This run uses the IHP SG13G2 PDK with a modified .lib file. The gates' delay, capacitance and power values were changed, so the results differ from those of the original IHP SG13G2. The other PDK files (.lef, .gds, wire RC) are unchanged.

[src/rtl/spi_pkg.sv]
// Shared SPI slave definitions: FSM state encoding and default frame
// constants. The MOSI receive path uses the same defaults.
package spi_pkg;

  typedef enum logic [1:0] {
    IDLE   = 2'd0,
    LOADED = 2'd1,
    SHIFT  = 2'd2,
    DUMMY  = 2'd3
  } spi_state_e;

  localparam int   SPI_WIDTH      = 8;
  localparam logic SPI_IDLE_LEVEL = 1'b0;

endpackage

[src/rtl/miso_shift_tx_if.sv]
// Parallel word handshake into the MISO transmit path.
// The producer drives tx_data/tx_valid; the transmitter drives tx_ready.
interface miso_shift_tx_if #(
  parameter int WIDTH = 8
);

  logic [WIDTH-1:0] tx_data;
  logic             tx_valid;
  logic             tx_ready;

  modport master (
    output tx_data,
    output tx_valid,
    input  tx_ready
  );

  modport slave (
    input  tx_data,
    input  tx_valid,
    output tx_ready
  );

endinterface

[src/rtl/spi_bit_counter.sv]
// Frame bit counter shared by the SPI transmit and receive paths.
// wrap flags the increment that would reach WIDTH; the counter then
// returns to 0 instead, so a full frame always ends with count = 0.
module spi_bit_counter #(
  parameter int WIDTH = 8,
  parameter int CW    = $clog2(WIDTH + 1)
) (
  input  logic          clk,
  input  logic          rst,
  input  logic          clear,
  input  logic          inc,
  output logic [CW-1:0] count,
  output logic          wrap
);

  logic [CW-1:0] count_q;

  assign wrap  = inc && (count_q == CW'(WIDTH - 1));
  assign count = count_q;

  // Count strobes within a frame; clear has priority over increment.
  always_ff @(posedge clk or posedge rst) begin
    if (rst) begin
      count_q <= '0;
    end else if (clear || wrap) begin
      count_q <= '0;
    end else if (inc) begin
      count_q <= count_q + CW'(1);
    end
  end

endmodule

[src/rtl/miso_shift_tx.sv]
// SPI slave MISO transmit path: one-word holding buffer fed by a
// valid/ready handshake, shifted out MSB-first on each SCLK rising-edge
// strobe while cs_n is low.
// Optional build macro MISO_TRISTATE_EN adds miso_oe (registered !cs_n)
// and releases miso to high-impedance while miso_oe is low.
//
// state  | meaning
// IDLE   | no frame in progress, shift register holds nothing to send
// LOADED | word in shift register, MSB presented, no strobe seen yet
// SHIFT  | word partially shifted out
// DUMMY  | frame started with no data; counting strobes to stay aligned
module miso_shift_tx
  import spi_pkg::*;
#(
  parameter int   WIDTH      = SPI_WIDTH,
  parameter logic IDLE_LEVEL = SPI_IDLE_LEVEL
) (
  input  logic                  clk,
  input  logic                  rst,
  input  logic                  sclk_pos_edge,
  input  logic                  cs_n,
  miso_shift_tx_if.slave        tx_if,
  output logic                  miso,
  output logic                  frame_done,
  output logic                  underrun,
  output logic                  abort
`ifdef MISO_TRISTATE_EN
  ,
  output logic                  miso_oe
`endif
);

  localparam int CW = $clog2(WIDTH + 1);

  spi_state_e       state_q, state_d;
  logic [WIDTH-1:0] shift_q, shift_d;
  logic [WIDTH-1:0] hold_q;
  logic             hold_full_q;
  logic             frame_done_q, frame_done_d;
  logic             underrun_q, underrun_d;
  logic             abort_q, abort_d;

  logic             strobe;
  logic             accept;
  logic             do_load;
  logic             cnt_clear;
  logic             cnt_inc;
  logic             cnt_wrap;
  logic [CW-1:0]    bit_cnt;
  logic             miso_int;

  assign strobe = sclk_pos_edge && !cs_n;
  assign accept = tx_if.tx_valid && !hold_full_q;

  spi_bit_counter #(
    .WIDTH (WIDTH)
  ) u_bit_counter (
    .clk   (clk),
    .rst   (rst),
    .clear (cnt_clear),
    .inc   (cnt_inc),
    .count (bit_cnt),
    .wrap  (cnt_wrap)
  );

  // Holding buffer: filled by the handshake, emptied by a transfer.
  // Accept needs empty and transfer needs full, so they never collide.
  always_ff @(posedge clk or posedge rst) begin
    if (rst) begin
      hold_q      <= '0;
      hold_full_q <= 1'b0;
    end else if (accept) begin
      hold_q      <= tx_if.tx_data;
      hold_full_q <= 1'b1;
    end else if (do_load) begin
      hold_full_q <= 1'b0;
    end
  end

  // State, shift register and event pulse registers.
  always_ff @(posedge clk or posedge rst) begin
    if (rst) begin
      state_q      <= IDLE;
      shift_q      <= '0;
      frame_done_q <= 1'b0;
      underrun_q   <= 1'b0;
      abort_q      <= 1'b0;
    end else begin
      state_q      <= state_d;
      shift_q      <= shift_d;
      frame_done_q <= frame_done_d;
      underrun_q   <= underrun_d;
      abort_q      <= abort_d;
    end
  end

  // Next-state logic; a strobe in IDLE wins over a pending transfer because
  // the master has already sampled the idle level for that bit.
  always_comb begin
    state_d      = state_q;
    shift_d      = shift_q;
    frame_done_d = 1'b0;
    underrun_d   = 1'b0;
    abort_d      = 1'b0;
    do_load      = 1'b0;
    cnt_clear    = 1'b0;
    cnt_inc      = 1'b0;
    unique case (state_q)
      IDLE: begin
        if (strobe) begin
          state_d    = DUMMY;
          underrun_d = 1'b1;
          cnt_inc    = 1'b1;
        end else if (hold_full_q) begin
          do_load = 1'b1;
        end
      end
      LOADED: begin
        cnt_clear = 1'b1;
        if (strobe) begin
          state_d   = SHIFT;
          shift_d   = {shift_q[WIDTH-2:0], 1'b0};
          cnt_clear = 1'b0;
          cnt_inc   = 1'b1;
        end else if (cs_n && hold_full_q) begin
          do_load = 1'b1;
        end
      end
      SHIFT: begin
        if (cs_n) begin
          state_d   = IDLE;
          shift_d   = '0;
          abort_d   = 1'b1;
          cnt_clear = 1'b1;
        end else if (strobe) begin
          cnt_inc = 1'b1;
          shift_d = {shift_q[WIDTH-2:0], 1'b0};
          if (cnt_wrap) begin
            frame_done_d = 1'b1;
            state_d      = IDLE;
            do_load      = hold_full_q;
          end
        end
      end
      DUMMY: begin
        if (cs_n && (bit_cnt != '0)) begin
          state_d   = IDLE;
          cnt_clear = 1'b1;
        end else if (strobe) begin
          cnt_inc = 1'b1;
          if (cnt_wrap) begin
            state_d = IDLE;
            do_load = hold_full_q;
          end
        end
      end
      default: begin
        state_d   = IDLE;
        cnt_clear = 1'b1;
      end
    endcase
    if (do_load) begin
      state_d = LOADED;
      shift_d = hold_q;
    end
  end

  // Output decode: data is presented only while a real word is in flight.
  always_comb begin
    miso_int = IDLE_LEVEL;
    if ((state_q == LOADED) || (state_q == SHIFT)) begin
      miso_int = shift_q[WIDTH-1];
    end
  end

  assign tx_if.tx_ready = !hold_full_q;
  assign frame_done     = frame_done_q;
  assign underrun       = underrun_q;
  assign abort          = abort_q;

`ifdef MISO_TRISTATE_EN
  logic miso_oe_q;

  // Output enable follows chip select one clock later.
  always_ff @(posedge clk or posedge rst) begin
    if (rst) begin
      miso_oe_q <= 1'b0;
    end else begin
      miso_oe_q <= !cs_n;
    end
  end

  assign miso_oe = miso_oe_q;
  assign miso    = miso_oe_q ? miso_int : 1'bz;
`else
  assign miso = miso_int;
`endif

endmodule

[src/flat_wrapper.sv]
// flat-port wrapper written by rule: the top's interface ports become plain ports
module miso_shift_tx_flat import spi_pkg::*;
#(
  parameter int   WIDTH      = SPI_WIDTH,
  parameter logic IDLE_LEVEL = SPI_IDLE_LEVEL
)
  (clk, rst, sclk_pos_edge, cs_n, miso, frame_done, underrun, abort, tx_if_tx_data, tx_if_tx_valid, tx_if_tx_ready);
  miso_shift_tx_if #(.WIDTH(WIDTH)) tx_if_i ();
  input  logic clk;
  input  logic rst;
  input  logic sclk_pos_edge;
  input  logic cs_n;
  output logic miso;
  output logic frame_done;
  output logic underrun;
  output logic abort;
  input wire logic [$bits(tx_if_i.tx_data)-1:0] tx_if_tx_data;
  input wire logic [$bits(tx_if_i.tx_valid)-1:0] tx_if_tx_valid;
  output wire logic [$bits(tx_if_i.tx_ready)-1:0] tx_if_tx_ready;
  assign tx_if_i.tx_data = tx_if_tx_data;
  assign tx_if_i.tx_valid = tx_if_tx_valid;
  assign tx_if_tx_ready = tx_if_i.tx_ready;
  miso_shift_tx #(.WIDTH(WIDTH), .IDLE_LEVEL(IDLE_LEVEL)) u_core (.clk(clk), .rst(rst), .sclk_pos_edge(sclk_pos_edge), .cs_n(cs_n), .tx_if(tx_if_i), .miso(miso), .frame_done(frame_done), .underrun(underrun), .abort(abort));
endmodule
[config.mk]
export PLATFORM = ihp-sg13g2
export DESIGN_NAME = miso_shift_tx_flat
export DESIGN_NICKNAME = d
export VERILOG_FILES = /design/src/rtl/spi_pkg.sv /design/src/rtl/miso_shift_tx_if.sv /design/src/rtl/spi_bit_counter.sv /design/src/rtl/miso_shift_tx.sv /design/src/flat_wrapper.sv
export SDC_FILE = /design/constraint.sdc
export NUM_CORES = 1
export LEC_CHECK = 0
export BUFFER_PORTS_ARGS = -buffer_cell sg13g2_buf_1
export CORE_UTILIZATION = 51
export DETAILED_ROUTE_END_ITERATION = 16
export HOLD_SLACK_MARGIN = 0.06
export LIB_FILES = /design/modified/sg13g2_stdcell_typ_1p20V_25C.lib
export PLACE_DENSITY = 0.86
export SYNTH_ARGS = -nofsm -noshare
export SYNTH_HDL_FRONTEND = slang
export SYNTH_SLANG_ARGS = --single-unit
[constraint.sdc]
create_clock -name clk -period 1.2 [get_ports clk]
set_clock_uncertainty 0.15 [all_clocks]
set_input_delay 0.24 -clock clk [delete_from_list [all_inputs] [get_ports clk]]
set_output_delay 0.24 -clock clk [all_outputs]
set_load 0.05 [all_outputs]
[ihp-sg13g2_excerpts/config.mk]
# Excerpt of ihp-sg13g2/config.mk
# A value set with ?= is a default, which the design's own settings replace.
export DONT_USE_CELLS += \
sg13g2_lgcp_1 \
sg13g2_sighold \
sg13g2_slgcp_1 \
sg13g2_dfrbp_2
export IO_PLACER_V ?= Metal2
export IO_PLACER_H ?= Metal3
export CORE_MARGIN ?= 17.5
export PLACE_DENSITY ?= 0.65
export MIN_ROUTING_LAYER    ?= Metal2
export MAX_ROUTING_LAYER    ?= Metal5
[ihp-sg13g2_excerpts/tech.lef]
# Excerpt of ihp-sg13g2/lef/sg13g2_tech.lef
LAYER Metal2
  TYPE ROUTING ;
  DIRECTION VERTICAL ;
  PITCH 0.48 ;
  WIDTH 0.20 ;
END Metal2
LAYER Metal3
  TYPE ROUTING ;
  DIRECTION HORIZONTAL ;
  PITCH 0.42 ;
  WIDTH 0.20 ;
END Metal3
LAYER Metal4
  TYPE ROUTING ;
  DIRECTION VERTICAL ;
  PITCH 0.48 ;
  WIDTH 0.20 ;
END Metal4
LAYER Metal5
  TYPE ROUTING ;
  DIRECTION HORIZONTAL ;
  PITCH 0.42 ;
  WIDTH 0.20 ;
END Metal5
# Excerpt of ihp-sg13g2/lef/sg13g2_stdcell.lef
SITE CoreSite
  CLASS CORE ;
  SIZE 0.48 BY 3.78 ;
END CoreSite
[ihp-sg13g2_excerpts/setRC.tcl]
# Excerpt of ihp-sg13g2/setRC.tcl
# Resistance in kohm and capacitance in pF, per um of wire. Final timing uses extracted values instead.
set_layer_rc -layer Metal2 -resistance 2.53519E-03 -capacitance 1.69121E-04
set_layer_rc -layer Metal3 -resistance 1.54329E-03 -capacitance 1.82832E-04
set_layer_rc -layer Metal4 -resistance 6.31424E-04 -capacitance 1.66454E-04
set_layer_rc -layer Metal5 -resistance 6.84051E-04 -capacitance 8.57431E-05
set_wire_rc -signal -resistance 2.07259E-03 -capacitance 1.73072E-04
set_wire_rc -clock -resistance 2.48603E-03 -capacitance 1.44812E-04
[ihp-sg13g2_excerpts/modified/cells.lib]
/* Modified .lib (not the original IHP SG13G2 values) */
/* Excerpt of the modified library that the flow read. Cells: for some kinds of gate, the type with
   the most total area after synthesis (run 1). Some cells of the worst setup path after synthesis
   (run 1) are included. Delay tables are given for some arcs of that path, cut to the rows and
   columns near its slews and loads. Where several tables fit an arc's edges, the slowest sets its
   delay; tables that set no delay on this path are left out. The other tables are samples, cut to
   their first index points. Other cells, attributes and tables are omitted. */
/* /design/modified/sg13g2_stdcell_typ_1p20V_25C.lib (modified) */
library (sg13g2_stdcell_typ_1p20V_25C) {
  delay_model : table_lookup;
  capacitive_load_unit (1,pf);
  leakage_power_unit : "1pW";
  time_unit : "1ns";
  voltage_unit : "1V";
  nom_voltage : 1.2;
  power_lut_template (POWER_7x7ds1) {
    variable_1 : input_transition_time;
    variable_2 : total_output_net_capacitance;
  }
  lu_table_template (TIMING_DELAY_7x7ds1) {
    variable_1 : input_net_transition;
    variable_2 : total_output_net_capacitance;
  }
  power_lut_template (passive_POWER_7x1ds1) {
    variable_1 : input_transition_time;
  }
  cell (sg13g2_a21oi_1) {
    area : 9.072;
    cell_leakage_power : 217.506;
    pin (Y) {
      direction : "output";
      function : "!((A1*A2)+B1)";
      timing () {
        related_pin : "A1";
        timing_sense : negative_unate;
        timing_type : combinational;
        cell_rise (TIMING_DELAY_7x7ds1) {
          index_1 ("0.0186, 0.0966, 0.174");
          index_2 ("0.001, 0.0234");
          values ( \
            "0.0445647, 0.169768", \
            "0.0690154, 0.200604", \
            "0.0823998, 0.226529" \
          );
        }
      }
    }
    pin (A1) {
      direction : "input";
      capacitance : 0.002381;
    }
    pin (A2) {
      direction : "input";
      capacitance : 0.0024091;
    }
    pin (B1) {
      direction : "input";
      capacitance : 0.00227385;
    }
  }
  cell (sg13g2_and3_1) {
    area : 12.7008;
    cell_leakage_power : 192.127;
    pin (X) {
      direction : "output";
      function : "(A*B*C)";
      timing () {
        related_pin : "B";
        timing_sense : positive_unate;
        timing_type : combinational;
        cell_rise (TIMING_DELAY_7x7ds1) {
          index_1 ("0.0186, 0.0966");
          index_2 ("0.001, 0.0234");
          values ( \
            "0.0753196, 0.132675", \
            "0.0986336, 0.156536" \
          );
        }
      }
    }
    pin (A) {
      direction : "input";
      capacitance : 0.00230751;
    }
    pin (B) {
      direction : "input";
      capacitance : 0.00228811;
    }
    pin (C) {
      direction : "input";
      capacitance : 0.00229546;
    }
  }
  cell (sg13g2_buf_8) {
    area : 23.5872;
    cell_leakage_power : 796.593;
    pin (X) {
      direction : "output";
      function : "A";
      timing () {
        related_pin : "A";
        timing_sense : positive_unate;
        timing_type : combinational;
        cell_rise (TIMING_DELAY_7x7ds1) {
          index_1 ("0.0186, 0.0966");
          index_2 ("0.001, 0.1872");
          values ( \
            "0.0564291, 0.129998", \
            "0.0946153, 0.169372" \
          );
        }
        cell_fall (TIMING_DELAY_7x7ds1) {
          index_1 ("0.0186, 0.0966, 0.174");
          index_2 ("0.001, 0.1872");
          values ( \
            "0.0636712, 0.12987", \
            "0.1012, 0.168621", \
            "0.126186, 0.195793" \
          );
        }
      }
    }
    pin (A) {
      direction : "input";
      capacitance : 0.00693828;
    }
  }
  cell (sg13g2_dfrbpq_1) {
    area : 48.9888;
    cell_leakage_power : 1194.61;
    pin (Q) {
      direction : "output";
      function : "IQ";
      timing () {
        related_pin : "CLK";
        timing_sense : non_unate;
        timing_type : rising_edge;
        cell_rise (TIMING_DELAY_7x7ds1) {
          index_1 ("0.0186, 0.0966, 0.174");
          index_2 ("0.001, 0.0234");
          values ( \
            "0.10004, 0.141796", \
            "0.124085, 0.166209", \
            "0.140513, 0.18256" \
          );
        }
      }
    }
    pin (CLK) {
      direction : "input";
      capacitance : 0.00274198;
      internal_power () {
        rise_power (passive_POWER_7x1ds1) {
          index_1 ("0.0186, 0.0966");
          values ( \
            "0.0127038, 0.0122596" \
          );
        }
      }
    }
    pin (D) {
      direction : "input";
      capacitance : 0.00140542;
    }
    pin (RESET_B) {
      direction : "input";
      capacitance : 0.00503579;
    }
    ff (IQ,IQN) {
      clear : "RESET_B'";
      clocked_on : "CLK";
      next_state : "D";
    }
  }
  cell (sg13g2_inv_1) {
    area : 5.4432;
    cell_leakage_power : 87.5744;
    pin (Y) {
      direction : "output";
      function : "!(A)";
      timing () {
        related_pin : "A";
        timing_sense : negative_unate;
        timing_type : combinational;
        cell_rise (TIMING_DELAY_7x7ds1) {
          index_1 ("0.0186, 0.0966, 0.174");
          index_2 ("0.001, 0.0234, 0.039");
          values ( \
            "0.0224155, 0.0925376, 0.139669", \
            "0.0434184, 0.138843, 0.187853", \
            "0.0539106, 0.175523, 0.230248" \
          );
        }
      }
    }
    pin (A) {
      direction : "input";
      capacitance : 0.00215059;
    }
  }
  cell (sg13g2_mux2_1) {
    area : 18.144;
    cell_leakage_power : 436.02;
    pin (X) {
      direction : "output";
      function : "(!S*A0)+(S*A1)";
      timing () {
        related_pin : "S";
        timing_sense : negative_unate;
        timing_type : combinational;
        when : "(A0 * !A1)";
        cell_fall (TIMING_DELAY_7x7ds1) {
          index_1 ("0.0186, 0.0966, 0.174");
          index_2 ("0.001, 0.0234, 0.039");
          values ( \
            "0.141379, 0.208778, 0.245627", \
            "0.175432, 0.242757, 0.279731", \
            "0.197131, 0.264336, 0.301462" \
          );
        }
      }
      internal_power () {
        related_pin : "S";
        rise_power (POWER_7x7ds1) {
          index_1 ("0.0186, 0.0966, 0.174");
          index_2 ("0.001, 0.0234");
          values ( \
            "0.0134336, 0.0139969", \
            "0.0132984, 0.0138332", \
            "0.0132523, 0.0136822" \
          );
        }
      }
    }
    pin (A0) {
      direction : "input";
      capacitance : 0.00275274;
    }
    pin (A1) {
      direction : "input";
      capacitance : 0.00285576;
    }
    pin (S) {
      direction : "input";
      capacitance : 0.00499981;
    }
  }
  cell (sg13g2_nand2_2) {
    area : 10.8864;
    pin (Y) {
      direction : "output";
      function : "!(A*B)";
      timing () {
        related_pin : "B";
        timing_sense : negative_unate;
        timing_type : combinational;
        cell_rise (TIMING_DELAY_7x7ds1) {
          index_1 ("0.0186, 0.0966, 0.174");
          index_2 ("0.001, 0.0468, 0.078");
          values ( \
            "0.0275662, 0.101164, 0.149838", \
            "0.0546254, 0.149524, 0.199685", \
            "0.0685433, 0.188212, 0.243723" \
          );
        }
      }
    }
    pin (A) {
      direction : "input";
      capacitance : 0.00452921;
    }
    pin (B) {
      direction : "input";
      capacitance : 0.00462764;
    }
  }
  cell (sg13g2_nand2b_2) {
    area : 14.5152;
    pin (Y) {
      direction : "output";
      function : "!(!A_N*B)";
      timing () {
        related_pin : "A_N";
        timing_sense : positive_unate;
        timing_type : combinational;
        cell_fall (TIMING_DELAY_7x7ds1) {
          index_1 ("0.0186, 0.0966");
          index_2 ("0.001, 0.0468, 0.078");
          values ( \
            "0.0943192, 0.210821, 0.285571", \
            "0.137073, 0.253827, 0.328673" \
          );
        }
      }
    }
    pin (A_N) {
      direction : "input";
      capacitance : 0.00178174;
    }
    pin (B) {
      direction : "input";
      capacitance : 0.00454868;
    }
  }
  cell (sg13g2_nand3_1) {
    area : 9.072;
    cell_leakage_power : 100.263;
    pin (Y) {
      direction : "output";
      function : "!(A*B*C)";
    }
    pin (A) {
      direction : "input";
      capacitance : 0.00233261;
    }
    pin (B) {
      direction : "input";
      capacitance : 0.00243769;
    }
    pin (C) {
      direction : "input";
      capacitance : 0.00241313;
    }
  }
  cell (sg13g2_nor2_1) {
    area : 7.2576;
    cell_leakage_power : 97.0205;
    pin (Y) {
      direction : "output";
      function : "!(A+B)";
      timing () {
        related_pin : "A";
        timing_sense : negative_unate;
        timing_type : combinational;
        cell_rise (TIMING_DELAY_7x7ds1) {
          index_1 ("0.0186, 0.0966");
          index_2 ("0.001, 0.0234");
          values ( \
            "0.029783, 0.122771", \
            "0.0465835, 0.144868" \
          );
        }
      }
    }
    pin (A) {
      direction : "input";
      capacitance : 0.00231092;
    }
    pin (B) {
      direction : "input";
      capacitance : 0.00221849;
    }
  }
  cell (sg13g2_o21ai_1) {
    area : 9.072;
    cell_leakage_power : 301.403;
    pin (Y) {
      direction : "output";
      function : "!((A1+A2)*B1)";
      timing () {
        related_pin : "A1";
        timing_sense : negative_unate;
        timing_type : combinational;
        cell_rise (TIMING_DELAY_7x7ds1) {
          index_1 ("0.0186, 0.0966");
          index_2 ("0.001, 0.0234, 0.039");
          values ( \
            "0.0795414, 0.266116, 0.393871", \
            "0.113464, 0.304678, 0.43277" \
          );
        }
      }
      internal_power () {
        related_pin : "B1";
        rise_power (POWER_7x7ds1) {
          index_1 ("0.0186, 0.0966, 0.174");
          index_2 ("0.001, 0.0234, 0.039");
          values ( \
            "0.00214041, 0.00278949, 0.00277986", \
            "0.00194658, 0.00249118, 0.00254044", \
            "0.00213398, 0.00230836, 0.00248069" \
          );
        }
      }
    }
    pin (A1) {
      direction : "input";
      capacitance : 0.0028321;
    }
    pin (A2) {
      direction : "input";
      capacitance : 0.0028061;
    }
    pin (B1) {
      direction : "input";
      capacitance : 0.00269609;
    }
  }
  cell (sg13g2_or4_1) {
    area : 14.5152;
    cell_leakage_power : 228.361;
    pin (X) {
      direction : "output";
      function : "(A+B+C+D)";
      timing () {
        related_pin : "C";
        timing_sense : positive_unate;
        timing_type : combinational;
        cell_fall (TIMING_DELAY_7x7ds1) {
          index_1 ("0.0186, 0.0966");
          index_2 ("0.001, 0.0234, 0.039");
          values ( \
            "0.121354, 0.1846, 0.215111", \
            "0.140061, 0.203774, 0.234161" \
          );
        }
      }
    }
    pin (A) {
      direction : "input";
      capacitance : 0.00232906;
    }
    pin (B) {
      direction : "input";
      capacitance : 0.00224744;
    }
    pin (C) {
      direction : "input";
      capacitance : 0.00221795;
    }
    pin (D) {
      direction : "input";
      capacitance : 0.00214406;
    }
  }
}
# results with the modified .lib
### Word-level counts from Yosys, hierarchy flattened

Cells that the tools add are included.

| storage, ports and cells | value |
|---|---|
| input bits | 13 |
| logic and storage cells | 71 |
| register bits after elaboration | 26 |
| output and inout bits | 5 |

| cells by class | value |
|---|---|
| equal/unequal tests | 6 |
| $add $sub $neg | 1 |
| multiplexer cells | 40 |
| reductions and logical operators | 16 |

Operators by type and width:

| cell | count |
|---|---|
| $mux W8 | 3 |
| $mux W1 | 23 |
| $pmux W8 S2 | 1 |
| $mux W2 | 7 |
| $mux W4 | 2 |
| $pmux W2 S4 | 1 |
| $ne A3 B1 Y1 const B | 2 |
| $pmux W1 S3 | 2 |
| $logic_and A1 B1 Y1 | 5 |
| $add A4 B1 Y4 const B | 1 |
| $eq A2 B2 Y1 const B | 2 |
| $eq A4 B3 Y1 const B | 1 |
| $pmux W1 S4 | 1 |
| $reduce_bool A2 Y1 | 2 |
| $reduce_bool A4 Y1 | 1 |
| $reduce_bool A3 Y1 | 1 |
| $eq A2 B1 Y1 const B | 1 |
| $logic_not A1 Y1 | 2 |
| $logic_not A2 Y1 | 1 |
| $logic_or A1 B1 Y1 | 2 |
| $reduce_and A2 Y1 | 1 |
| $reduce_or A2 Y1 | 1 |

### Longest topological paths before layout

Gate-level depths: netlist (run 1).

| depth | value |
|---|---|
| depth in word-level cells | 12 |
| mapped depth | 7 |
| mapped depth without buffers | 5 |

### By module

A second synthesis (run 1) with hierarchy kept.

| second synthesis, totals | value |
|---|---|
| cells, all modules | 133 |
| area total of the unflattened synthesis | 2362.3 um^2 |

By module, submodules not included:

| module | area an instance (um^2) | sequential area each (um^2) | cells each | times used |
|---|---|---|---|---|
| miso_shift_tx | 2039.3 | 1077.8 | 115 | 1 |
| spi_bit_counter | 323.0 | 196.0 | 18 | 1 |

### Worst setup path after synthesis (run 1)

No wires, ideal clock.

| timing path | value |
|---|---|
| path kind | in2reg |
| start point | in cs_n |
| end point | reg u_core.shift_q[2] |
| buffers on the path | 2 |
| required time | 0.972 ns |
| slack | -0.011 ns |
| data arrival time | 0.983 ns |
| stages | 7 |
| setup time | 0.078 ns |
| cells stage by stage | buf_8 nand2b_2 or4_1 nand2_2 and3_1 buf_8 mux2_1 |

| between the ends | value |
|---|---|
| longest elaborated chain between the ends | 11 |
| elaborated cells between the ends (all ways) | 22 |
| those cells by class | mux (16); reduce/logical (6) |

Ends and longest elaborated chain:

| what | RTL line | RTL |
|---|---|---|
| from (decl) | flat_wrapper.sv:12 | `input logic cs_n;` |
| $logic_not A1 Y1 | miso_shift_tx.sv:52 | `assign strobe = sclk_pos_edge && !cs_n;` |
| $logic_and A1 B1 Y1 | miso_shift_tx.sv:52 |  |
| $mux W1 | n/a |  |
| $mux W1 (on tied branches) | miso_shift_tx.sv:130, miso_shift_tx.sv:146 |  |
| $pmux W1 S3 | miso_shift_tx.sv:108 | `unique case (state_q)` |
| $logic_and A1 B1 Y1 | spi_bit_counter.sv:18 | `assign wrap = inc && (count_q == CW'(WIDTH - 1));` |
| $mux W1 | miso_shift_tx.sv:138, miso_shift_tx.sv:151 |  |
| $mux W1 | miso_shift_tx.sv:135 | `end else if (strobe) begin` |
| $mux W1 (on tied branches) | miso_shift_tx.sv:146, miso_shift_tx.sv:130 |  |
| $pmux W1 S4 | miso_shift_tx.sv:108 |  |
| $reduce_bool A3 Y1 (no line) / $mux W8 (equally long branches) | n/a |  |
| to (signal assigned) | miso_shift_tx.sv:90 | `shift_q <= shift_d;` |
| to (decl) | miso_shift_tx.sv:36 | `logic [WIDTH-1:0] shift_q, shift_d;` |

Several ways; a longest one is shown, not always the timed one.
A chain may end at the register's enable or synchronous reset.

### Final worst setup path (run 1)

| timing path | value |
|---|---|
| start point | reg u_core.state_q[0] |
| end point | out miso |

| between the ends | value |
|---|---|
| longest elaborated chain between the ends | 3 |
| elaborated cells between the ends (all ways) | 4 |
| those cells by class | eq/ne (2); mux (1); reduce/logical (1) |

Ends and longest elaborated chain:

| what | RTL line | RTL |
|---|---|---|
| from (decl) | miso_shift_tx.sv:35 | `spi_state_e state_q, state_d;` |
| from (signal assigned) | miso_shift_tx.sv:89 | `state_q <= state_d;` |
| $eq A2 B1 Y1 / $eq A2 B2 Y1 (equally long branches) | miso_shift_tx.sv:171 | `if ((state_q == LOADED) \|\| (state_q == SHIFT)) begin` |
| $logic_or A1 B1 Y1 * | miso_shift_tx.sv:171 |  |
| $mux W1 * | miso_shift_tx.sv:171 |  |
| to (decl) | flat_wrapper.sv:13 | `output logic miso;` |

Every way passes the cells marked *; elsewhere a longest branch is shown, timed or not.

### The excerpt's cells in the synthesized netlist (run 1)

Instances and area:

| cell type | count | area of all instances (um^2) |
|---|---|---|
| dfrbpq_1 | 26 | 1273.7 |
| mux2_1 | 16 | 290.3 |
| o21ai_1 | 17 | 154.2 |
| nand3_1 | 10 | 90.7 |
| nor2_1 | 9 | 65.3 |
| buf_8 | 2 | 47.2 |
| a21oi_1 | 5 | 45.4 |
| inv_1 | 7 | 38.1 |
| or4_1 | 2 | 29.0 |
| and3_1 | 2 | 25.4 |
| nand2b_2 | 1 | 14.5 |
| nand2_2 | 1 | 10.9 |
| other types (11) | 44 | 417.3 |
| total | 142 | 2502.1 |

### Slew, load and delay along the worst setup path after synthesis (run 1)

No wires, ideal clock.

| launch | value |
|---|---|
| path kind | in2reg |
| arrival at the input port | 0.2400 ns |

Arc by arc:

| cell type | timing arc | transitions | slew at the input (ns) | fanout | load (pF) | arc delay (ns) | arrival at the output (ns) |
|---|---|---|---|---|---|---|---|
| buf_8 | A -> X | fall -> fall | 0.0000 | 8 | 0.0196 | 0.0613 | 0.3013 |
| nand2b_2 | A_N -> Y | fall -> fall | 0.0226 | 8 | 0.0186 | 0.1411 | 0.4424 |
| or4_1 | C -> X | fall -> fall | 0.0774 | 4 | 0.0117 | 0.1659 | 0.6084 |
| nand2_2 | B -> Y | fall -> rise | 0.0510 | 2 | 0.0051 | 0.0462 | 0.6546 |
| and3_1 | B -> X | rise -> rise | 0.0377 | 1 | 0.0070 | 0.0966 | 0.7511 |
| buf_8 | A -> X | rise -> rise | 0.0364 | 9 | 0.0427 | 0.0817 | 0.8328 |
| mux2_1 | S -> X | rise -> fall | 0.0356 | 1 | 0.0014 | 0.1500 | 0.9828 |

| end of the path | value |
|---|---|
| data arrival time | 0.9828 ns |
| required time | 0.9717 ns |
| slack | -0.0111 ns |

# results with the modified .lib
==> out/qor.txt, run 1 <==
outcome: complete, no violations
global route overflow: 0
worst-path cell chain: buf_2, nand2b_1, a21oi_2, buf_8
arrival time of the worst setup path: 740 ps
overall power: 3772 uW
R2R setup slack: 120 ps
io pins: 18
Seq/Total Area, Yosys: 0.5091
tap cells: 0
Total Routed Length: 4.112 mm
maximum fanout along the worst path: 7
VDD IR max: 21760 uV
first-pass GRT wire length: 7.041 mm
core area: 4736 um^2
Inst Count DP: 168
CTS Sinks: 26
Synth top area share: 0.5091
worst path required time: 810 ps
DRC: 0
min Tclk post-route: 1130 ps
Hold Path Origin: u_core.state_q[1]
Distinct cells, synth: 23
Routability Congestion: 0.4893
Routed Antenna Nets: 0
crit path buf inv count: 2
WL Metal2: 2.296 mm
CP max-delay cell: dfrbpq_1
cell family with most CP delay: buffers and inverters
max-fanout violation count: 0
post-route design area: 2894 um^2
Via Count: 1165
synthesized flop and latch total: 26
syn nets: 155
FP Rows: 18
Metal4 WL: 215 um
commonest non-fill, non-tap cell in the layout: buf_1
final non-filler cell total: 181
TritonCTS buffer count: 5
path type of the worst setup path: reg2out
relative slew slack: 0.8826
Worst-Margin Slew: 294.5 ps
clock root buffer: buf_4
Metal3 WL: 1.600 mm
die area: 11030 um^2
placed instance area: 2667 um^2
cells after synthesis: 142
Die Width: 105.0 um
diode count: 0
port bufs: 17
clock tree from TritonCTS: built
Synth Cell Area: 2502 um^2
Initial DRC Count: 66
Initial Util: 0.5284
largest net degree at the start of global routing: 9
FF-to-FF End: u_core.shift_q[7]
post-synthesis area per instance: 17.62 um^2
path type of the worst min-delay path: reg2reg
R2R Path Start: u_core.state_q[0]
vias in the first global route: 1146
leading post-synthesis cells by cell area: dfrbpq_1 (51%), mux2_1 (12%), o21ai_1 (6.2%), nand3_1 (3.6%), nand3b_1 (3.6%)
Hold Vio Cnt, Final: 0
Max Cap Viol: 0
maximum clock rate: 0.8846 GHz
DR pass1 iterations: 4
GRT Total Usage: 0.05935
Area Growth Syn to Fin: 15.66%
worst skew pair latency: 190 ps
unrepaired setup endpoints after global routing: no
PD cells: 1303 nW/um^2
final net count: 194
largest area contributor in the netlist: dfrbpq_1
Worst Hold End: u_core.underrun
Slew Limit Fails: 0
period utilization: 0.9420
Clock transition at path regs: 50 ps
yosys warns: 1
CTS HTree Levels: 2
commonest cells after routing, fill and taps aside: buf_1 (27), dfrbpq_1 (26), o21ai_1 (17)
dpl ws: -58.99 ps
via/cell ratio: 6.436
maximum clock path buffer count: 2
setup violators final: 0
die height: 105.0 um
dpl hpwl: 3.249 mm
Startpoint Class: flip-flop
Setup crit end kind: output port
cell leakage power: 0.2646 uW
share of layout cells above drive strength 1: 0.1050
initial antenna violation count: 0
hold depth: 1
largest stage delay on the critical path: 150 ps
reg2reg path depth: 4
WL/cell: 22.72 um
PnR worst setup slack: 69.59 ps
-- how the worst max path moves through the flow --
| stage | from | endpoint | cells past startpoint |
|---|---|---|---|
| after floorplan | cs_n | u_core.shift_q[2] | 7 |
| after global placement | cs_n | u_core.shift_q[2] | 7 |
| after detailed placement | cs_n | u_core.shift_q[7] | 7 |
| after CTS | u_core.state_q[0] | miso | 4 |
| after global routing | u_core.state_q[0] | miso | 4 |
| final | u_core.state_q[0] | miso | 4 |
-- state kept, by name, summed over array words and instances (netlist names) --
name	flops
u_core.state_q	2
u_core.shift_q	8
u_core.hold_full_q	1
u_core.hold_q	8
u_core.abort	1
u_core.u_bit_counter.count	4
u_core.frame_done	1
u_core.underrun	1
-- through the flow --
stage                     hold slack, ps  TNS, ps  utilization
final                              51.75        0       0.6111
after global placement             28.52   -92.02       0.5632
after global routing               62.52        0       0.6111
after detailed placement           27.90   -387.7       0.5632
after floorplan                    15.98        0            -
after CTS                          64.59        0       0.6057
-- layer usage --
metal,global-route usage,part of all wire
Metal5,0,0
Metal4,0.002681,0.052
Metal3,0.07649,0.39
Metal2,0.1711,0.56
-- cell families (layout without fill, tap and decap cells) --
group | Yosys count | after routing | share of synthesized area
AND/OR/NAND/NOR | 59 | 59 | 0.2248
flip-flops | 26 | 26 | 0.5091
AO/OA/AOI/OAI | 25 | 25 | 0.09572
multiplexers | 16 | 16 | 0.1160
buffers and inverters | 16 | 55 | 0.05439
-- repair_timing --
| action | CTS | global route |
|---|---|---|
| setup endpoints to repair | 1 | 10 |
| hold endpoints to repair | 5 | 1 |
| hold buffers | 6 | 1 |
| resized for setup | 1 | 5 |
| setup buffers | 0 | 0 |
-- cells in the mapped netlist --
cell type and count:
dfrbpq_1 26, o21ai_1 17, mux2_1 16, nand2_1 11, nand3_1 10, nor2_1 9, inv_1 7, nand3b_1 7
nand4_1 7, buf_1 6, a21oi_1 5, nand2b_1 3, nor3_1 3, a21o_1 2, and3_1 2, buf_8 2
nor2b_1 2, or4_1 2, a221oi_1 1, and2_1 1, inv_2 1, nand2_2 1, nand2b_2 1
-- power by group --
group	total (uW)	internal [uW]	switching, uW
Sequential	2070	1900	165
Combinational	1240	760	476
Clock	469	294	174
-- layout make-up --
| class | count | area, um^2 |
|---|---|---|
| Clock buffer | 7 | 101.6 |
| Timing Repair Buffer | 40 | 372.0 |
| Sequential cell | 26 | 1274 |
| Inverter | 8 | 45.36 |
| Multi-Input combinational cell | 100 | 1101 |
| Fill cell | 236 | 1842 |
Note: power is estimated with default switching activity, not from simulation.
==> inputs of run 2 (changes only) <==
Settings changed: REMOVE_ABC_BUFFERS set to 1.
# results with the modified .lib
==> out/qor.txt, run 2 (synthesis results as in run 1) <==
relative slew slack: 0.8960 (+0.01344)
path type of the worst min-delay path: in2reg
period utilization: 0.9188 (-0.02317)
setup violators final: 0 (unchanged)
reg2reg path depth: 4 (unchanged)
Metal4 WL: 224 um (+4.2%)
maximum clock path buffer count: 2 (unchanged)
postcts setup bufs: 0 (unchanged)
commonest cells after routing, fill and taps aside: buf_1 (30), dfrbpq_1 (26), o21ai_1 (17)
DR pass1 iterations: 4 (unchanged)
min Tclk post-route: 1103 ps (-27.81 ps)
clock root buffer: buf_4
clock tree from TritonCTS: built
die area: 11030 um^2 (unchanged)
CTS HTree Levels: 2 (unchanged)
Routability Congestion: 0.4916 (+0.47%)
VDD IR max: 21620 uV (-0.63%)
share of layout cells above drive strength 1: 0.09497 (-0.01000)
largest net degree at the start of global routing: 9 (unchanged)
diode count: 0 (unchanged)
port bufs: 17 (unchanged)
placed instance area: 2673 um^2 (+0.20%)
post-route design area: 2840 um^2 (-1.9%)
TritonCTS buffer count: 5 (unchanged)
overall power: 3726 uW (-1.2%)
WL/cell: 22.30 um (-1.9%)
Total Routed Length: 3.991 mm (-2.9%)
path type of the worst setup path: reg2out
tap cells: 0 (unchanged)
Max Cap Viol: 0 (unchanged)
worst hold slack: 67.70 ps (+15.95 ps)
global route overflow: 0 (unchanged)
vias in the first global route: 1178 (+2.8%)
FP Rows: 18 (unchanged)
maximum clock rate: 0.9069 GHz (+2.5%)
Worst-Margin Slew: 260.8 ps (-33.69 ps)
DRC: 0 (unchanged)
first-pass GRT wire length: 6.904 mm (-1.9%)
Via Count: 1162 (-0.26%)
Die Width: 105.0 um (unchanged)
Metal3 WL: 1.712 mm (+7.0%)
maximum fanout along the worst path: 7 (unchanged)
Routed Antenna Nets: 0 (unchanged)
worst path required time: 810 ps (about the same)
Initial Util: 0.5284 (unchanged)
initial antenna violation count: 0 (unchanged)
setup TNS: 0 ps (unchanged)
PD cells: 1312 nW/um^2 (+0.67%)
core area: 4736 um^2 (unchanged)
crit path to: miso
via/cell ratio: 6.492 (+0.86%)
commonest non-fill, non-tap cell in the layout: buf_1
final net count: 192 (-1.0%)
die height: 105.0 um (unchanged)
Area Growth Syn to Fin: 13.49%
Initial DRC Count: 81 (+23%)
Slew Limit Fails: 0 (unchanged)
Setup crit end kind: output port
Hold Vio Cnt, Final: 0 (unchanged)
io pins: 18 (unchanged)
outcome: complete, no violations
dpl hpwl: 3.163 mm (-2.6%)
max-fanout violation count: 0 (unchanged)
Startpoint Class: flip-flop
FF-to-FF End: u_core.shift_q[5]
arrival time of the worst setup path: 710 ps (-30 ps)
Clock transition at path regs: 50 ps (about the same)
worst skew pair latency: 190 ps (about the same)
R2R setup slack: 170 ps (+50 ps)
R2R Path Start: u_core.state_q[0]
GRT Total Usage: 0.05733 (-0.002017)
Setup crit start: u_core.state_q[0]
WL Metal2: 2.054 mm (-11%)
cell leakage power: 0.2733 uW (+3.3%)
CTS Sinks: 26 (unchanged)
[run 2: cell count changes in the layout (fill, tap and decap cells not counted), sizes merged]
| cell | previous run | this run |
|---|---|---|
| buf | 41 | 42 |
| dlygate4sd3 | 6 | 3 |
[run 2: final cells by class]
cell class | instances | area, um^2
Fill cell | 234 | 1896
Timing Repair Buffer | 38 | 317.5
Multi-Input combinational cell | 100 | 1101
Sequential cell | 26 | 1274
Clock buffer | 7 | 101.6
Inverter | 8 | 45.36
[run 2: worst min-delay path by stage]
stage,to,from,slack (ps),cells after the start
2_1_floorplan,u_core.u_bit_counter.count[3],u_core.u_bit_counter.count[3],20,1
3_3_place_gp,u_core.u_bit_counter.count[3],u_core.u_bit_counter.count[3],30,1
3_5_place_dp,u_core.u_bit_counter.count[3],u_core.u_bit_counter.count[3],30,1
4_1_cts,u_core.hold_q[3],tx_if_tx_data[3],60,2
5_1_grt,u_core.hold_q[5],tx_if_tx_data[5],60,2
6_report,u_core.hold_q[1],tx_if_tx_data[1],70,2
[run 2: stage by stage]
step	setup WS, ps	std cells	utilization
after detailed placement	-34.46	169	0.5644
after CTS	16.25	179	0.5962
after global placement	-4.105	169	0.5644
final	97.39	179	0.5996
after floorplan	20.93	134	-
after global routing	-0.3039	179	0.5996
[run 2: routing by layer]
layer	global-route usage	vias up	part of all wire
Metal1	-	600	-
Metal2	0.1555	521	0.51
Metal3	0.08317	41	0.43
Metal4	0	0	0.056
Metal5	0	-	0
[run 2: power by group]
group / internal, uW / switching [uW]
logic: 733 / 462
registers: 1900 / 166
clock network: 294 / 167
[run 2: timing repair]
item | 4_1_cts | 5_1_grt
setup endpoints to repair | 0 | 9
hold buffers | 3 | 0
hold endpoints to repair | 3 | 0
resized for setup | 0 | 4
[run 2: worst max-delay path, cell delays in order (launching register included)]
cell and delay, ps:
dfrbpq_1 140, nand2b_2 150, a21oi_1 90, buf_4 140
==> inputs of run 3 (changes only) <==
Settings changed: GPL_ROUTABILITY_DRIVEN set to 0, SYNTH_HIERARCHICAL set to 1.
# results with the modified .lib
==> out/qor.txt, run 3 <==
clock tree from TritonCTS: built
setup TNS: 0 ps (unchanged)
Top FF cell, synth: dfrbpq_1
XOR/XNOR share of the synthesized area: 0.02458 (+0.02458)
post-synthesis simple-gate area fraction: 0.1575 (-0.06735)
worst skew pair latency: 190 ps (about the same)
final net count: 195 (+1.6%)
dpl hpwl: 2.820 mm (-11%)
setup violators final: 0 (unchanged)
yosys warns: 5 (+4)
largest stage delay on the critical path: 210 ps (+60 ps)
DRC: 0 (unchanged)
synthesized flop and latch total: 26 (unchanged)
TritonCTS buffer count: 5 (unchanged)
multi-input logic area: 925.3 um^2 (-16%)
PD cells: 1198 nW/um^2 (-8.7%)
die height: 103.1 um (-1.9%)
outcome: complete, no violations
maximum fanout along the worst path: 4 (-3)
mux share of post-synthesis cell area: 0.06913 (-0.04690)
main combinational cell family by area after synthesis: simple AND/OR/NAND/NOR gates
diode count: 0 (unchanged)
hold depth: 1 (-1)
DR pass1 iterations: 4 (unchanged)
min Tclk post-route: 1198 ps (+95.72 ps)
VDD IR max: 7273 uV (-66%)
Distinct cells, synth: 30 (+30%)
via/cell ratio: 5.747 (-11%)
FP Rows: 17 (-1)
largest area contributor in the netlist: dfrbpq_1
Slew Limit Fails: 0 (unchanged)
CP max-delay cell: nand4_1
Area Growth Syn to Fin: 18.20%
port bufs: 17 (unchanged)
Startpoint Class: input port
Hold Vio Cnt, Final: 0 (unchanged)
Seq/Total Area, Yosys: 0.5392 (+0.03011)
initial antenna violation count: 0 (unchanged)
commonest non-fill, non-tap cell in the layout: buf_1
Seq pwr share: 0.591 (+0.036)
R2R setup slack: 100 ps (-70 ps)
global route overflow: 0 (unchanged)
most common cell in the netlist: dfrbpq_1
path type of the worst min-delay path: reg2reg
Worst-Margin Slew: 229.6 ps (-31.21 ps)
cells after synthesis: 133 (-6.3%)
tap cells: 0 (unchanged)
critical path's most frequent cell: buf_1
vias in the first global route: 1042 (-12%)
Synth Cell Area: 2362 um^2 (-5.6%)
CTS Sinks: 26 (unchanged)
Total Routed Length: 3.746 mm (-6.1%)
core area: 4349 um^2 (-8.2%)
compound-gate portion of the synthesized area: 0.1375 (+0.04175)
Clock transition at path regs: 80 ps (+30 ps)
WL/cell: 20.58 um (-7.7%)
max-fanout violation count: 0 (unchanged)
commonest cells after routing, fill and taps aside: buf_1 (36), dfrbpq_1 (26), inv_1 (15)
part of the power in the clock network: 0.109 (-0.015)
Initial DRC Count: 59 (-27%)
arrival time of the worst setup path: 1170 ps (+460 ps)
Seq. cell area: 1274 um^2 (unchanged)
Via Count: 1046 (-10%)
Psw: 716.1 uW (-9.9%)
die area: 10620 um^2 (-3.7%)
Setup crit end kind: flip-flop
share of layout cells above drive strength 1: 0.08242 (-0.01255)
clock root buffer: buf_2
Synth top area share: 0.5392 (+0.03011)
cell leakage power: 0.2261 uW (-17%)
Comb pwr share: 0.299 (-0.022)
Max Cap Viol: 0 (unchanged)
CTS HTree Levels: 2 (unchanged)
maximum clock rate: 0.8345 GHz (-8.0%)
PnR worst setup slack: 1.679 ps (-95.72 ps)
fillers: 213 (-9.0%)
first-pass GRT wire length: 6.249 mm (-9.5%)
Post-synth top cells: dfrbpq_1 (26), inv_1 (15), o21ai_1 (12), a21oi_1 (11), nand2_1 (11)
largest net degree at the start of global routing: 9 (unchanged)
reg2reg path depth: 6 (+2)
Die Width: 103.1 um (-1.9%)
dpl ws: -186.2 ps (-151.7 ps)
worst path required time: 1170 ps (+360 ps)
switch share: 0.2140 (+0.0006291)
maximum clock path buffer count: 2 (unchanged)
Int Pwr: 2629 uW (-10%)
GRT Total Usage: 0.05316 (-0.004174)
worst-path cell chain: buf_1, nand2b_2, inv_4, nand3_1, nor3_2, nand4_1, buf_1, and2_2, mux2_1
relative slew slack: 0.9084 (+0.01245)
io pins: 18 (unchanged)
Routed Antenna Nets: 0 (unchanged)
period utilization: 0.9986 (+0.07976)
path type of the worst setup path: in2reg
Initial Util: 0.5432 (+0.01483)
leading post-synthesis cells by cell area: dfrbpq_1 (54%), mux2_1 (6.9%), o21ai_1 (4.6%), a21oi_1 (4.2%), inv_1 (3.5%)
post-synthesis area per instance: 17.76 um^2 (+0.81%)
-- run 3: cell count changes after synthesis, moves of 6 or more --
cell      before  now
nand3_1       10    3
nand3b_1       7    0
inv_1          7   15
a21oi_1        5   11
nand4_1        7    1
mux2_1        16    9
-- run 3: final timing paths --
kind	start	to
worst max-delay path	cs_n	u_core/shift_q[0]
worst min-delay path	u_core/state_q[0]	u_core/underrun
worst max register to register	u_core/u_bit_counter/count[0]	u_core/shift_q[0]
worst min register to register	u_core/state_q[0]	u_core/underrun
max in group asynchronous	rst	u_core/hold_q[6]
min in group asynchronous	rst	u_core/u_bit_counter/count[0]
-- run 3: area by class of cell --
type / count / share of cell area
clock buffer: 7 / 0.02664
inverter: 16 / 0.03314
multi-input combinational: 86 / 0.3314
sequential: 26 / 0.4561
timing repair buffer: 47 / 0.1527
-- run 3: layer usage --
| layer | track usage | routed length, um | share of wire | vias up |
|---|---|---|---|---|
| Metal5 | 0 | 0 | 0 | - |
| Metal4 | 0 | 137 | 0.037 | 0 |
| Metal3 | 0.07776 | 1541 | 0.41 | 22 |
| Metal2 | 0.1438 | 2067 | 0.55 | 456 |
| Metal1 | - | - | - | 568 |
-- run 3: cells by family (layout without fill, tap and decap cells) --
| family | count (synthesis) | count (layout) |
|---|---|---|
| compound gates | 32 | 32 |
| flops | 26 | 26 |
| simple gates | 41 | 41 |
| xor+xnor | 4 | 4 |
| buf+inv | 21 | 70 |
| mux | 9 | 9 |
-- run 3: metrics by stage --
| step | util | hold slack (ps) | total power, uW | instances | area [um^2] |
|---|---|---|---|---|---|
| after floorplan | - | 22.06 | 2698 | 128 | 2284 |
| after global placement | 0.5857 | 33.20 | 2894 | 164 | 2547 |
| after detailed placement | 0.5857 | 46.33 | 2948 | 164 | 2547 |
| after CTS | 0.6291 | 61.67 | 3341 | 178 | 2736 |
| after global routing | 0.6421 | 76.62 | 3526 | 182 | 2792 |
| final | 0.6421 | 61.62 | 3346 | 182 | 2792 |
-- run 3: what timing repair did --
action | CTS | global route
hold endpoints to repair | 7 | 2
resized for setup | 0 | 2
endpoints found under the setup margin | 0 | 8
hold buffers | 7 | 2
setup buffers | 0 | 2
-- run 3: critical path: cells and delay by family --
| family | cells | cell delay (ps) |
|---|---|---|
| buffers and inverters | 3 | 210 |
| multiplexers | 1 | 130 |
| AND/OR/NAND/NOR | 5 | 610 |
-- run 3: power groups by stage --
stage	Clock, uW	Sequential (uW)	Combinational (uW)
2_1_floorplan	0	2010	689
3_3_place_gp	0	2000	899
3_5_place_dp	0	2010	939
4_1_cts	375	1980	987
5_1_grt	410	2000	1110
6_report	366	1980	1000
